==> config.mk <==
export PLATFORM = ihp-sg13g2
export DESIGN_NAME = pio_edge_irq
export DESIGN_NICKNAME = d
export VERILOG_FILES = /design/src/rtl/pio_edge_irq.sv
export SDC_FILE = /design/constraint.sdc
export NUM_CORES = 1
export LEC_CHECK = 0
export BUFFER_PORTS_ARGS = -buffer_cell sg13g2_buf_1
export CAP_MARGIN = 40
export CORE_MARGIN = 20
export CORE_UTILIZATION = 50
export DETAILED_ROUTE_END_ITERATION = 10
export GPL_ROUTABILITY_DRIVEN = 0
export HOLD_SLACK_MARGIN = 0.02
export PLACE_DENSITY = 0.81
export SETUP_SLACK_MARGIN = 0.4
export SYNTH_ARGS = -nofsm -noshare
export SYNTH_HDL_FRONTEND = slang
export SYNTH_SLANG_ARGS = --single-unit
==> constraint.sdc <==
create_clock -name clk -period 0.92 [get_ports clk]
set_input_delay 0.138 -clock clk [delete_from_list [all_inputs] [get_ports clk]]
set_output_delay 0.138 -clock clk [all_outputs]
set_load 0.05 [all_outputs]
==> src/rtl/pio_edge_irq.sv <==
// Avalon-MM PIO slave: N-bit output register with atomic set/clear, synchronised
// inputs, per-bit edge capture with write-1-to-clear, and a masked level interrupt.
module pio_edge_irq #(
  parameter int unsigned           DATA_WIDTH  = 8,
  parameter logic [DATA_WIDTH-1:0] RESET_OUT   = '0,
  parameter int unsigned           EDGE_TYPE   = 0,
  parameter int unsigned           SYNC_STAGES = 2
) (
  input  logic                  clk,
  input  logic                  reset_n,
  input  logic [2:0]            address,
  input  logic                  chipselect,
  input  logic                  write_n,
  input  logic [31:0]           writedata,
  input  logic [DATA_WIDTH-1:0] in_port,
  output logic [DATA_WIDTH-1:0] out_port,
  output logic [31:0]           readdata,
  output logic                  irq
);

  localparam int unsigned BUS_W = 32;

  localparam logic [2:0] ADDR_DATA     = 3'd0;
  localparam logic [2:0] ADDR_IRQ_MASK = 3'd2;
  localparam logic [2:0] ADDR_EDGE_CAP = 3'd3;
  localparam logic [2:0] ADDR_OUTSET   = 3'd4;
  localparam logic [2:0] ADDR_OUTCLEAR = 3'd5;

  // Reject parameter values outside the supported range at elaboration.
  generate
    if (DATA_WIDTH < 1 || DATA_WIDTH > 32) begin : g_bad_width
      $error("pio_edge_irq: DATA_WIDTH must be 1..32");
    end
    if (SYNC_STAGES < 2 || SYNC_STAGES > 4) begin : g_bad_sync
      $error("pio_edge_irq: SYNC_STAGES must be 2..4");
    end
    if (EDGE_TYPE > 2) begin : g_bad_edge
      $error("pio_edge_irq: EDGE_TYPE must be 0, 1 or 2");
    end
  endgenerate

  logic [SYNC_STAGES-1:0][DATA_WIDTH-1:0] sync_q, sync_d;
  logic [DATA_WIDTH-1:0] prev_q, prev_d;
  logic [DATA_WIDTH-1:0] data_out_q, data_out_d;
  logic [DATA_WIDTH-1:0] irq_mask_q, irq_mask_d;
  logic [DATA_WIDTH-1:0] edge_capture_q, edge_capture_d;
  logic [BUS_W-1:0]      readdata_q, readdata_d;

  logic                  wr_en;
  logic [DATA_WIDTH-1:0] wdata;
  logic [DATA_WIDTH-1:0] sync;
  logic [DATA_WIDTH-1:0] edge_det;
  logic [DATA_WIDTH-1:0] cap_clr;
  logic                  unused_wdata;

  // Bits of writedata above DATA_WIDTH are intentionally ignored.
  assign unused_wdata = ^(writedata >> DATA_WIDTH);

  always_comb begin
    wr_en          = chipselect & ~write_n;
    wdata          = writedata[DATA_WIDTH-1:0];
    sync           = sync_q[SYNC_STAGES-1];

    sync_d         = {sync_q[SYNC_STAGES-2:0], in_port};
    prev_d         = sync;
    data_out_d     = data_out_q;
    irq_mask_d     = irq_mask_q;
    cap_clr        = '0;
    readdata_d     = '0;

    if (EDGE_TYPE == 0) begin
      edge_det = sync & ~prev_q;
    end else if (EDGE_TYPE == 1) begin
      edge_det = ~sync & prev_q;
    end else begin
      edge_det = sync ^ prev_q;
    end

    if (wr_en) begin
      case (address)
        ADDR_DATA:     data_out_d = wdata;
        ADDR_IRQ_MASK: irq_mask_d = wdata;
        ADDR_EDGE_CAP: cap_clr    = wdata;
        ADDR_OUTSET:   data_out_d = data_out_q | wdata;
        ADDR_OUTCLEAR: data_out_d = data_out_q & ~wdata;
        default:       ;
      endcase
    end

    // A new edge in the same cycle as its clear keeps the bit set.
    edge_capture_d = (edge_capture_q & ~cap_clr) | edge_det;

    // Read mux samples current address every cycle; writes show up on the next read.
    case (address)
      ADDR_DATA:     readdata_d = BUS_W'(sync);
      ADDR_IRQ_MASK: readdata_d = BUS_W'(irq_mask_q);
      ADDR_EDGE_CAP: readdata_d = BUS_W'(edge_capture_q);
      default:       readdata_d = '0;
    endcase
  end

  always_ff @(posedge clk or negedge reset_n) begin
    if (!reset_n) begin
      sync_q         <= '0;
      prev_q         <= '0;
      data_out_q     <= RESET_OUT;
      irq_mask_q     <= '0;
      edge_capture_q <= '0;
      readdata_q     <= '0;
    end else begin
      sync_q         <= sync_d;
      prev_q         <= prev_d;
      data_out_q     <= data_out_d;
      irq_mask_q     <= irq_mask_d;
      edge_capture_q <= edge_capture_d;
      readdata_q     <= readdata_d;
    end
  end

  assign out_port = data_out_q;
  assign readdata = readdata_q;
  // Level interrupt straight from registered state, no extra pipeline stage.
  assign irq      = |(edge_capture_q & irq_mask_q);

endmodule

==> ihp-sg13g2_excerpts/config.mk <==
# From ihp-sg13g2/config.mk (excerpt)
# A value set with ?= is a default, which the design's own settings replace.
export DONT_USE_CELLS += \
sg13g2_lgcp_1 \
sg13g2_sighold \
sg13g2_slgcp_1 \
sg13g2_dfrbp_2
export IO_PLACER_V ?= Metal2
export IO_PLACER_H ?= Metal3
export MIN_ROUTING_LAYER    ?= Metal2
export MAX_ROUTING_LAYER    ?= Metal5
==> ihp-sg13g2_excerpts/tech.lef <==
# From ihp-sg13g2/lef/sg13g2_tech.lef (excerpt)
LAYER Metal1
  TYPE ROUTING ;
  DIRECTION HORIZONTAL ;
  PITCH 0.42 ;
  WIDTH 0.16 ;
END Metal1
LAYER Metal2
  TYPE ROUTING ;
  DIRECTION VERTICAL ;
  PITCH 0.48 ;
  WIDTH 0.20 ;
END Metal2
LAYER Metal3
  TYPE ROUTING ;
  DIRECTION HORIZONTAL ;
  PITCH 0.42 ;
  WIDTH 0.20 ;
END Metal3
LAYER Metal4
  TYPE ROUTING ;
  DIRECTION VERTICAL ;
  PITCH 0.48 ;
  WIDTH 0.20 ;
END Metal4
LAYER Metal5
  TYPE ROUTING ;
  DIRECTION HORIZONTAL ;
  PITCH 0.42 ;
  WIDTH 0.20 ;
END Metal5
# From ihp-sg13g2/lef/sg13g2_stdcell.lef (excerpt)
SITE CoreSite
  CLASS CORE ;
  SIZE 0.48 BY 3.78 ;
END CoreSite
==> ihp-sg13g2_excerpts/setRC.tcl <==
# From ihp-sg13g2/setRC.tcl (excerpt)
# Resistance in kohm and capacitance in pF, per um of wire. Final timing uses extracted values instead.
set_layer_rc -layer Metal2 -resistance 2.53519E-03 -capacitance 1.69121E-04
set_layer_rc -layer Metal3 -resistance 1.54329E-03 -capacitance 1.82832E-04
set_layer_rc -layer Metal4 -resistance 6.31424E-04 -capacitance 1.66454E-04
set_layer_rc -layer Metal5 -resistance 6.84051E-04 -capacitance 8.57431E-05
set_wire_rc -signal -resistance 2.07259E-03 -capacitance 1.73072E-04
set_wire_rc -clock -resistance 2.48603E-03 -capacitance 1.44812E-04
==> ihp-sg13g2_excerpts/cells.lib <==
/* Parts of the Liberty data used for synthesis and timing (excerpt, values as in the source).
   Cells: for some kinds of gate, the type with the most instances after synthesis of the first run.
   Some cells of the worst setup path after layout of the first run are included. Some of that
   path's arcs have their delay table, with only the index points near the path's slews and loads.
   Of an arc's conditions, only those that set its delay on the path are kept. Other cells,
   attributes and tables are omitted. */
/* ihp-sg13g2/lib/sg13g2_stdcell_typ_1p20V_25C.lib */
library (sg13g2_stdcell_typ_1p20V_25C) {
  delay_model : table_lookup;
  capacitive_load_unit (1,pf);
  leakage_power_unit : "1pW";
  time_unit : "1ns";
  voltage_unit : "1V";
  nom_temperature : 25;
  nom_voltage : 1.2;
  operating_conditions (sg13g2_stdcell_typ_1p20V_25C) {
    process : 1;
    temperature : 25;
    voltage : 1.2;
  }
  lu_table_template (TIMING_DELAY_7x7ds1) {
    variable_1 : input_net_transition;
    variable_2 : total_output_net_capacitance;
  }
  cell (sg13g2_a22oi_1) {
    area : 10.8486;
    pin (Y) {
      direction : "output";
      function : "!((A1*A2)+(B1*B2))";
      max_capacitance : 0.3;
      timing () {
        related_pin : "A2";
        timing_sense : negative_unate;
        timing_type : combinational;
        when : "(A1 * B1)";
        cell_rise (TIMING_DELAY_7x7ds1) {
          index_1 ("0.0186, 0.0966");
          index_2 ("0.001, 0.0234");
          values ( \
            "0.0613914, 0.19217", \
            "0.0914372, 0.225951" \
          );
        }
      }
    }
    pin (A1) {
      direction : "input";
      capacitance : 0.00310361;
      rise_capacitance : 0.00308057;
      fall_capacitance : 0.00312665;
    }
    pin (A2) {
      direction : "input";
      capacitance : 0.00309569;
      rise_capacitance : 0.00314706;
      fall_capacitance : 0.00304433;
    }
    pin (B1) {
      direction : "input";
      capacitance : 0.00303787;
      rise_capacitance : 0.00317505;
      fall_capacitance : 0.0029007;
    }
    pin (B2) {
      direction : "input";
      capacitance : 0.00301539;
      rise_capacitance : 0.00307879;
      fall_capacitance : 0.002952;
    }
  }
  cell (sg13g2_buf_1) {
    area : 7.2576;
    cell_leakage_power : 110.317;
    pin (X) {
      direction : "output";
      function : "A";
      max_capacitance : 0.3;
    }
    pin (A) {
      direction : "input";
      capacitance : 0.00226339;
      rise_capacitance : 0.00229273;
      fall_capacitance : 0.00223405;
    }
  }
  cell (sg13g2_buf_4) {
    area : 14.5152;
    pin (X) {
      direction : "output";
      function : "A";
      max_capacitance : 1.2;
      timing () {
        related_pin : "A";
        timing_sense : positive_unate;
        timing_type : combinational;
        cell_fall (TIMING_DELAY_7x7ds1) {
          index_1 ("0.0966, 0.174, 0.3294");
          index_2 ("0.001, 0.0936");
          values ( \
            "0.0998451, 0.165055", \
            "0.124525, 0.191821", \
            "0.159644, 0.231784" \
          );
        }
      }
    }
    pin (A) {
      direction : "input";
      capacitance : 0.00370215;
      rise_capacitance : 0.0038592;
      fall_capacitance : 0.00354511;
    }
  }
  cell (sg13g2_dfrbpq_1) {
    area : 48.9888;
    cell_leakage_power : 510.516;
    pin (Q) {
      direction : "output";
      function : "IQ";
      max_capacitance : 0.3;
    }
    pin (CLK) {
      direction : "input";
      capacitance : 0.00276968;
      rise_capacitance : 0.00296935;
      fall_capacitance : 0.00253673;
    }
    pin (D) {
      direction : "input";
      capacitance : 0.00141962;
      rise_capacitance : 0.00140953;
      fall_capacitance : 0.00142972;
    }
    pin (RESET_B) {
      direction : "input";
      capacitance : 0.00508666;
      rise_capacitance : 0.00509659;
      fall_capacitance : 0.00507838;
    }
    ff (IQ,IQN) {
      clear : "RESET_B'";
      clocked_on : "CLK";
      next_state : "D";
    }
  }
  cell (sg13g2_dfrbpq_2) {
    area : 50.8032;
    pin (Q) {
      direction : "output";
      function : "IQ";
      max_capacitance : 0.6;
      timing () {
        related_pin : "CLK";
        timing_sense : non_unate;
        timing_type : rising_edge;
        cell_fall (TIMING_DELAY_7x7ds1) {
          index_1 ("0.0186, 0.0966");
          index_2 ("0.001, 0.0468");
          values ( \
            "0.166796, 0.229169", \
            "0.204373, 0.266674" \
          );
        }
      }
    }
    pin (CLK) {
      direction : "input";
      capacitance : 0.00277906;
      rise_capacitance : 0.00297907;
      fall_capacitance : 0.00254571;
    }
    pin (D) {
      direction : "input";
      capacitance : 0.00142328;
      rise_capacitance : 0.00141333;
      fall_capacitance : 0.00143324;
    }
    pin (RESET_B) {
      direction : "input";
      capacitance : 0.00513072;
      rise_capacitance : 0.00514108;
      fall_capacitance : 0.00512209;
    }
    ff (IQ,IQN) {
      clear : "RESET_B'";
      clocked_on : "CLK";
      next_state : "D";
    }
  }
  cell (sg13g2_nand4_1) {
    area : 10.8864;
    pin (Y) {
      direction : "output";
      function : "!(A*B*C*D)";
      max_capacitance : 0.3;
      timing () {
        related_pin : "D";
        timing_sense : negative_unate;
        timing_type : combinational;
        cell_fall (TIMING_DELAY_7x7ds1) {
          index_1 ("0.0186, 0.0966, 0.174");
          index_2 ("0.001, 0.0234, 0.039");
          values ( \
            "0.0829563, 0.26089, 0.383439", \
            "0.108794, 0.289985, 0.412895", \
            "0.1265, 0.313436, 0.436884" \
          );
        }
      }
    }
    pin (A) {
      direction : "input";
      capacitance : 0.00287103;
      rise_capacitance : 0.00290247;
      fall_capacitance : 0.00283958;
    }
    pin (B) {
      direction : "input";
      capacitance : 0.00301034;
      rise_capacitance : 0.00310698;
      fall_capacitance : 0.00291369;
    }
    pin (C) {
      direction : "input";
      capacitance : 0.00302907;
      rise_capacitance : 0.00313842;
      fall_capacitance : 0.00291972;
    }
    pin (D) {
      direction : "input";
      capacitance : 0.00299934;
      rise_capacitance : 0.00312127;
      fall_capacitance : 0.00287742;
    }
  }
  cell (sg13g2_o21ai_1) {
    area : 9.072;
    cell_leakage_power : 126.64;
    pin (Y) {
      direction : "output";
      function : "!((A1+A2)*B1)";
      max_capacitance : 0.3;
    }
    pin (A1) {
      direction : "input";
      capacitance : 0.00337155;
      rise_capacitance : 0.00346418;
      fall_capacitance : 0.00327892;
    }
    pin (A2) {
      direction : "input";
      capacitance : 0.0033406;
      rise_capacitance : 0.00352754;
      fall_capacitance : 0.00315366;
    }
    pin (B1) {
      direction : "input";
      capacitance : 0.00320963;
      rise_capacitance : 0.00329962;
      fall_capacitance : 0.00311964;
    }
  }
}
# == Yosys cells after proc, flatten, opt, wreduce, memory -nomap -nowiden ==
# Index checks and enable logic that the tools add are counted.
# classes
bitwise_logic,11
eq_ne,4
mux,4
n_reduce_logical,5
# op_table
op,n
8-bit case mux with 3 select lines,2
8-bit bitwise AND,4
8-bit NOT,3
8-bit 2-to-1 mux,2
8-bit bitwise OR,2
8-bit OR reduction,1
3-bit by 2-bit equality test with 1-bit output (second input constant),2
3-bit equality test (second input constant),2
2-bit AND reduction,2
3-bit logical NOT,1
3-bit nonzero test,1
1-bit bitwise AND,1
1-bit NOT,1
# word_totals
regBits,80
input_bits,47
wordCells,31
output_inout_bits,41

# == Longest topological paths before layout ==
# Gate-level depths: netlist of the first run.
# depth
word_depth,6
depth_mapped,5
ltp_nobuf,4

# == Worst setup path after synthesis of the first run ==
# Ideal clock, no wire load.
# synth_path
kind,flip-flop to output port
from,reg irq_mask_q[5]
to,out irq
path_buffers,0
path_slack_ns,0.048
t_required_ns,0.782
stages_incl_launch_ff,3
arrival_time_ns,0.734
cell_sequence,dfrbpq_1 a22oi_1 nand4_1
# synth_between
elab_chain_cells,2
# synth_rtl
item,line,source
start: declaration,45,"logic [DATA_WIDTH-1:0] irq_mask_q, irq_mask_d;"
start signal: assignment,114,irq_mask_q <= irq_mask_d;
8-bit bitwise AND,123,assign irq = |(edge_capture_q & irq_mask_q);
8-bit OR reduction,123,
end: declaration,18,output logic irq
# Every way passes these cells.

# == Final worst setup path of the first run ==
# layout_path
from,reg edge_capture_q[5]
to,out irq
# layout_between
elab_chain_cells,2
# layout_rtl
item,line,source
start: declaration,46,"logic [DATA_WIDTH-1:0] edge_capture_q, edge_capture_d;"
start signal: assignment,115,edge_capture_q <= edge_capture_d;
8-bit bitwise AND,123,
8-bit OR reduction,123,
# Every way passes these cells.

# == The excerpt's cells in the synthesized netlist of the first run ==
# synth_cells_by_type
cell,n,total_area_um2
dfrbpq_1,56,2743.4
o21ai_1,32,290.3
buf_1,26,188.7
a22oi_1,11,119.3
nand4_1,2,21.8
buf_4,1,14.5
types not in the excerpt (17),72,723.9
total,200,4101.9

# == Worst setup path after layout of the first run, arc by arc ==
# Extracted parasitics: loads include the wires, and delays are computed at the effective capacitance, not at the whole load.
# layout_launch
kind,flip-flop to output port
launch_clock_arrival_ns,0.2325
# layout_path_arcs
cell,pins,edges,wire_delay_in_ns,in_slew_ns,load_cap_pF,cell_delay_ns
dfrbpq_2,CLK->Q,rise->fall,0.0000,0.0472,0.0108,0.1938
a22oi_1,A2->Y,fall->rise,0.0001,0.0301,0.0059,0.0948
nand4_1,D->Y,rise->fall,0.0001,0.0890,0.0066,0.1515
buf_4,A->X,fall->fall,0.0001,0.1140,0.0536,0.1422
# layout_capture
arrival_time_ns,0.8158
t_required_ns,0.7820
path_slack_ns,-0.0338

==> results.md, run 1 <==
* Final hold viol count at 0
* Tapcell count at 0
* First-pass GRT wire length at 11.3 mm
* Post-Route WL at 7.33 mm
* Hold_ws at 109 ps
* Final Max Tran Viols at 0
* PnR worst setup slack at -33.8 ps
* Initial antenna violation count at 0
* First-pass DRT Iterations at 4
* Static Leak at 201 nW
* Slew HR at 0.937
* Register bit count reported by yosys at 56
* CP max stage delay at 190 ps
* PwrDens at 974 nW/um^2
* Width of the die at 131 microns
* Via density at 5.47
* Worst-Margin Slew at 159 ps
* Vias in the first global route at 1662
* ANT cells at 0
* Worst-path cell chain: a22oi_1, nand4_1, buf_4
* Fillers at 353
* Routed Antenna Nets at 0
* Largest net degree at the start of global routing at 9
* I/O pins at 88
* Clock buffer depth at 2
* Outcome: finished, violations left
* Reg2Reg Setup Slack at 290 ps
* Post-Layout Inst Area at 5390 sq um
* Metal4 routed WL at 140 microns
* Remaining DRCs at 0
* Yosys warnings at 1
* CTS tree: built
* Register clock-pin slew on the reported worst setup and hold paths at 50 ps
* Highest clock rate at 1050 MHz
* Uppermost layer routed: Metal4
* PnR Total Power at 5.25 mW
* Share of cells above drive strength 1 at 0.319
* Syn_area_per_cell at 20.5 sq um
* Setup Viol. Count Final at 1
* DR WL Metal3 at 3.31 mm
* Core area at 7850 sq um
* Setup slack at placement at -13.3 ps
* Routed Metal2 length at 3.88 mm
* CP Capture Type: output pin
* Placed wire-length estimate at 5.41 mm
* WHS Endpoint: readdata[6]
* Period utilisation layout at 1.04
* Wirelength per Cell at 26.0 microns
* CP max FO at 2
* Clk_skew at 4.64 ps
* Synth cell types at 23
* Initial Utilization at 0.523
* Die Y-Extent at 131 microns
* Clock Sinks at 56
* # port buffers at 39
* Clock H-tree levels at 3
* Max-fanout violation count at 0
* Total CTS buffers at 9
* Synth Cell Area at 4100 sq um
* RR Startpoint: prev_d[2]
* Worst skew pair latency at 230 ps
* Seq/Total Area, Yosys at 0.669
* Failing checks: negative setup slack
* Remaining Overflow, GRT at 0
* Tightest Hold Check Type: primary input to register
* 1st-iter DRT viols at 83
* CP startpoint kind: register
* Root buffer cell: buf_4
* Max VDD drop at 6.13 mV
* R2r endpoint: readdata[2]
* Nets at 331
* Setup TNS Final at -33.8 ps
* Worst Hold Launch: address[0]
* Hold depth at 3
* GRT Overall Usage at 0.0616
* Max Cap Violations at 0
* Die ar. at 17100 sq um
* Crit Path Class: register to output pin
* # rows at 23
* CP Data Required Time at 780 ps
* Post-DP Area at 4600 sq um
* RSZ-0062 raised after global routing: true
* Minimum clock period at 954 ps
* Crit-path slowest cell: dfrbpq_2
* Worst path arrival time at 820 ps
* Area growth from synthesis to layout at 31.3%
* Cells after synthesis at 200
* Via Count at 1543
* Reg2reg path depth at 4
## sequential cells by signal, indices dropped and copies added (netlist names)
register	cells
prev_d	8
out_port	8
prev_q	8
readdata	8
edge_capture_q	8
sync_d	8
irq_mask_q	8
## cell families after synthesis
kind of cell / share of synthesized area
flip-flops: 0.669
other: 0.00177
buffers and inverters: 0.0876
AO/OA/AOI/OAI: 0.127
AND/OR/NAND/NOR: 0.0796
multiplexers: 0.0354
## per-stage QoR
step / cells / utilization
final: 282 / 0.686
after global routing: 282 / 0.686
after floorplan: 223 / -
after global placement: 258 / 0.586
after CTS: 279 / 0.680
after detailed placement: 258 / 0.586
## worst max-delay path by stage
stage	from	slack (ps)	cells past startpoint	end
2_1_floorplan	irq_mask_q[5]	50	2	irq
3_3_place_gp	address[1]	30	7	readdata[7]
3_5_place_dp	address[1]	-10	7	readdata[4]
4_1_cts	edge_capture_q[5]	-70	3	irq
5_1_grt	edge_capture_q[5]	-120	3	irq
6_report	edge_capture_q[5]	-30	3	irq
## placed cells by master, fill, tap and decap left out, drive strengths merged
cell / n
and2: 9
dfrbpq: 56
inv: 18
nand3: 1
a21o: 8
nand2: 9
mux2: 8
nor2: 7
nor2b: 2
nand4: 2
tielo: 24
a21oi: 1
o21ai: 32
buf: 81
a22oi: 11
nor3: 2
dlygate4sd3: 8
and4: 1
nand2b: 2
## cell type report
cell class                      count  area (sq um)  share of cell area
Timing Repair Buffer               80          1160               0.215
Sequential cell                    56          2790               0.519
Clock buffer                        9           131              0.0243
Tie cell                           24           174              0.0323
Multi-Input combinational cell     95          1010               0.187
Inverter                           18           120              0.0222
## power by group
part           switching [mW]  internal, mW  total (mW)
sequential             0.0983          3.52        3.61
clock                   0.474         0.361       0.835
combinational           0.430         0.367       0.796
## routing by layer
metal,track usage,up-vias
Metal5,0,-
Metal3,0.0979,31
Metal2,0.156,673
Metal1,-,839
Metal4,0,0
## Yosys cell counts
| cell type | instances | area share |
|---|---|---|
| nor3_2 | 2 | 0.0080 |
| tielo | 1 | 0.0018 |
| a21o_1 | 8 | 0.025 |
| nor2b_2 | 1 | 0.0031 |
| nor2_1 | 7 | 0.012 |
| and2_1 | 9 | 0.020 |
| and4_1 | 1 | 0.0035 |
| inv_2 | 1 | 0.0018 |
| a21oi_1 | 1 | 0.0022 |
| inv_1 | 17 | 0.023 |
| buf_1 | 26 | 0.046 |
| buf_8 | 2 | 0.012 |
| a22oi_1 | 11 | 0.029 |
| nor2b_1 | 1 | 0.0022 |
| buf_4 | 1 | 0.0035 |
| dfrbpq_1 | 56 | 0.67 |
| o21ai_1 | 32 | 0.071 |
| nand2b_2 | 2 | 0.0071 |
| buf_2 | 1 | 0.0022 |
| mux2_1 | 8 | 0.035 |
| nand3_1 | 1 | 0.0022 |
| nand4_1 | 2 | 0.0053 |
| nand2_1 | 9 | 0.016 |
## worst max-delay path, delay by kind of cell (launching register included)
kind	cells	cell delay [ps]
simple gates	1	150
buf+inv	1	140
compound gates	1	90
flops	1	190
## timing repair
action	CTS	global route
setup buffers	4	3
resized for setup	94	14
pin swaps	26	11
endpoints found under the hold margin	8	0
endpoints found under the setup margin	58	59
hold buffers	8	0
(Power assumes the default switching activity.)
==> run 2: changes to the inputs <==
--- a/config.mk
+++ b/config.mk
@@ -7,6 +7,7 @@
 export LEC_CHECK = 0
 export BUFFER_PORTS_ARGS = -buffer_cell sg13g2_buf_1
 export CAP_MARGIN = 40
+export CORE_ASPECT_RATIO = 1.2
 export CORE_MARGIN = 20
 export CORE_UTILIZATION = 50
 export DETAILED_ROUTE_END_ITERATION = 10
==> results.md, run 2 (same netlist as run 1, synthesis figures left out) <==
* Outcome: finished, violations left
* Failing checks: negative setup slack
* Worst path arrival time at 840 ps (+20 ps)
* Width of the die at 123 microns (-6.0%)
* Initial antenna violation count at 0 (unchanged)
* RR Startpoint: irq_mask_q[0]
* Slew HR at 0.915 (-0.0220)
* Fillers at 334 (-5.4%)
* Clk_skew at 4.43 ps (-0.213 ps)
* # rows at 25 (+8.7%)
* Routed Metal2 length at 4.20 mm (+8.1%)
* Minimum clock period at 975 ps (+20.8 ps)
* PnR worst setup slack at -54.6 ps (-20.8 ps)
* ANT cells at 0 (unchanged)
* Vias in the first global route at 1735 (+4.4%)
* Uppermost layer routed: Metal4
* Clock Sinks at 56 (unchanged)
* Crit-path slowest cell: dfrbpq_2
* Final hold viol count at 0 (unchanged)
* DR WL Metal3 at 3.34 mm (+1.0%)
* Crit-path leading delay family: flip-flops
* Highest clock rate at 1030 MHz (-2.1%)
* Wirelength per Cell at 26.2 microns (+0.83%)
* R2r endpoint: readdata[0]
* Register area at 2790 sq um (-0.13%)
* Worst-path cell chain: a22oi_1, nand4_1, buf_4
* Area growth from synthesis to layout at 34.7%
* Via density at 5.74 (+4.9%)
* PwrDens at 972 nW/um^2 (-0.23%)
* Placed wire-length estimate at 5.49 mm (+1.3%)
* Reg2Reg Setup Slack at 150 ps (-140 ps)
* CP Data Required Time at 780 ps (about the same)
* First-pass GRT wire length at 12.1 mm (+6.8%)
* Worst skew pair latency at 230 ps (about the same)
* Register clock-pin slew on the reported worst setup and hold paths at 50 ps (about the same)
* # port buffers at 39 (unchanged)
* PnR Total Power at 5.37 mW (+2.4%)
* Max Cap Violations at 0 (unchanged)
* CP max stage delay at 200 ps (about the same)
* Worst Hold Launch: address[0]
* Share of cells above drive strength 1 at 0.319 (-0.000357)
* Post-Layout Cell Count at 298 (+5.7%)
* Tapcell count at 0 (unchanged)
* CP max FO at 2 (unchanged)
* Die ar. at 17100 sq um (+0.17%)
* Most common cell after layout, fill and taps aside: buf_1
* Tightest Hold Check Type: primary input to register
* Multi-input gate area at 1020 sq um (+1.3%)
* Remaining Overflow, GRT at 0 (unchanged)
* Total CTS buffers at 9 (unchanged)
* 1st-iter DRT viols at 118 (+42%)
* Max-fanout violation count at 0 (unchanged)
* Clock buffer depth at 2 (unchanged)
* Hold depth at 3 (unchanged)
* CTS tree: built
* WHS Endpoint: readdata[6]
* CP startpoint kind: register
* GRT Overall Usage at 0.0647 (+0.00310)
* Root buffer cell: buf_4
* Routed Antenna Nets at 0 (unchanged)
* Static Leak at 190 nW (-5.3%)
* CP Buf/Inv Count at 1 (unchanged)
* Metal4 routed WL at 274 microns (+96%)
* Core area at 7760 sq um (-1.1%)
* Nets at 347 (+4.8%)
* Clock H-tree levels at 3 (unchanged)
* # placed instances at 255 (-1.2%)
* First-pass DRT Iterations at 4 (unchanged)
* Max VDD drop at 10.2 mV (+66%)
* Crit Path Class: register to output pin
* Worst-Margin Slew at 214 ps (+55.1 ps)
* Remaining DRCs at 0 (unchanged)
* Via Count at 1711 (+11%)
* Initial Utilization at 0.529 (+0.00599)
* Commonest non-fill, non-tap cells in the layout: 47 x buf_1, 32 x o21ai_1, 30 x dfrbpq_1
* Post-Route WL at 7.81 mm (+6.6%)
* Reg2reg path depth at 7 (+3)
* I/O pins at 88 (unchanged)
* Setup Viol. Count Final at 1 (unchanged)
* Die Y-Extent at 139 microns (+6.6%)
* RSZ-0062 raised after global routing: true
* CP Capture Type: output pin
* Final Max Tran Viols at 0 (unchanged)
* Period utilisation layout at 1.06 (+0.0226)
* Largest net degree at the start of global routing at 9 (unchanged)
[run 2: worst max path at each step]
| stage | slack (ps) | from | to | cells after the start |
|---|---|---|---|---|
| 3_5_place_dp | 4 | address[1] | readdata[4] | 6 |
| 5_1_grt | -100 | edge_capture_q[1] | irq | 3 |
| 3_3_place_gp | 50 | chipselect | irq_mask_q[1] | 5 |
| 2_1_floorplan | 50 | irq_mask_q[5] | irq | 2 |
| 6_report | -50 | irq_mask_q[6] | irq | 3 |
| 4_1_cts | -50 | irq_mask_q[0] | irq | 3 |
[run 2: what timing repair did]
| action | CTS | global route |
|---|---|---|
| setup buffers | 19 | 7 |
| endpoints found under the setup margin | 49 | 49 |
| pin swaps | 16 | 8 |
| hold buffers | 8 | 0 |
| gates resized for setup | 97 | 15 |
| gates cloned | 0 | 0 |
| endpoints found under the hold margin | 8 | 0 |
[run 2: area by class of cell]
class | count | area share
timing repair buffer | 96 | 0.235
sequential | 56 | 0.505
clock buffer | 9 | 0.0236
tie | 24 | 0.0315
inverter | 18 | 0.0207
multi-input combinational | 95 | 0.185
[run 2: where the power goes]
group	total, mW	switching, mW	internal, mW
Combinational	0.927	0.477	0.450
Clock	0.833	0.473	0.361
Sequential	3.61	0.0968	3.51
Total	5.37	1.05	4.32
[run 2: worst min-delay path, delay by kind of cell]
kind,cells,cell delay [ps]
compound gates,1,60
buf+inv,1,70
simple gates,1,50
[run 2: per-stage QoR]
stage | utilization | hold slack, ps | setup TNS, ps | worst slack, ps | instance area [sq um]
finish | 0.713 | 136 | -54.6 | -54.6 | 5530
global route | 0.713 | 111 | -104 | -104 | 5530
CTS | 0.696 | 108 | -51.6 | -51.6 | 5400
detailed placement | 0.587 | 184 | 0 | 4.24 | 4550
global placement | 0.587 | 184 | 0 | 45.4 | 4550
floorplan | - | 170 | 0 | 48.5 | 4300
[run 2: per-layer routing]
metal,vias up,track usage
Metal1,869,-
Metal3,59,0.0962
Metal2,783,0.173
Metal4,0,0
Metal5,-,0
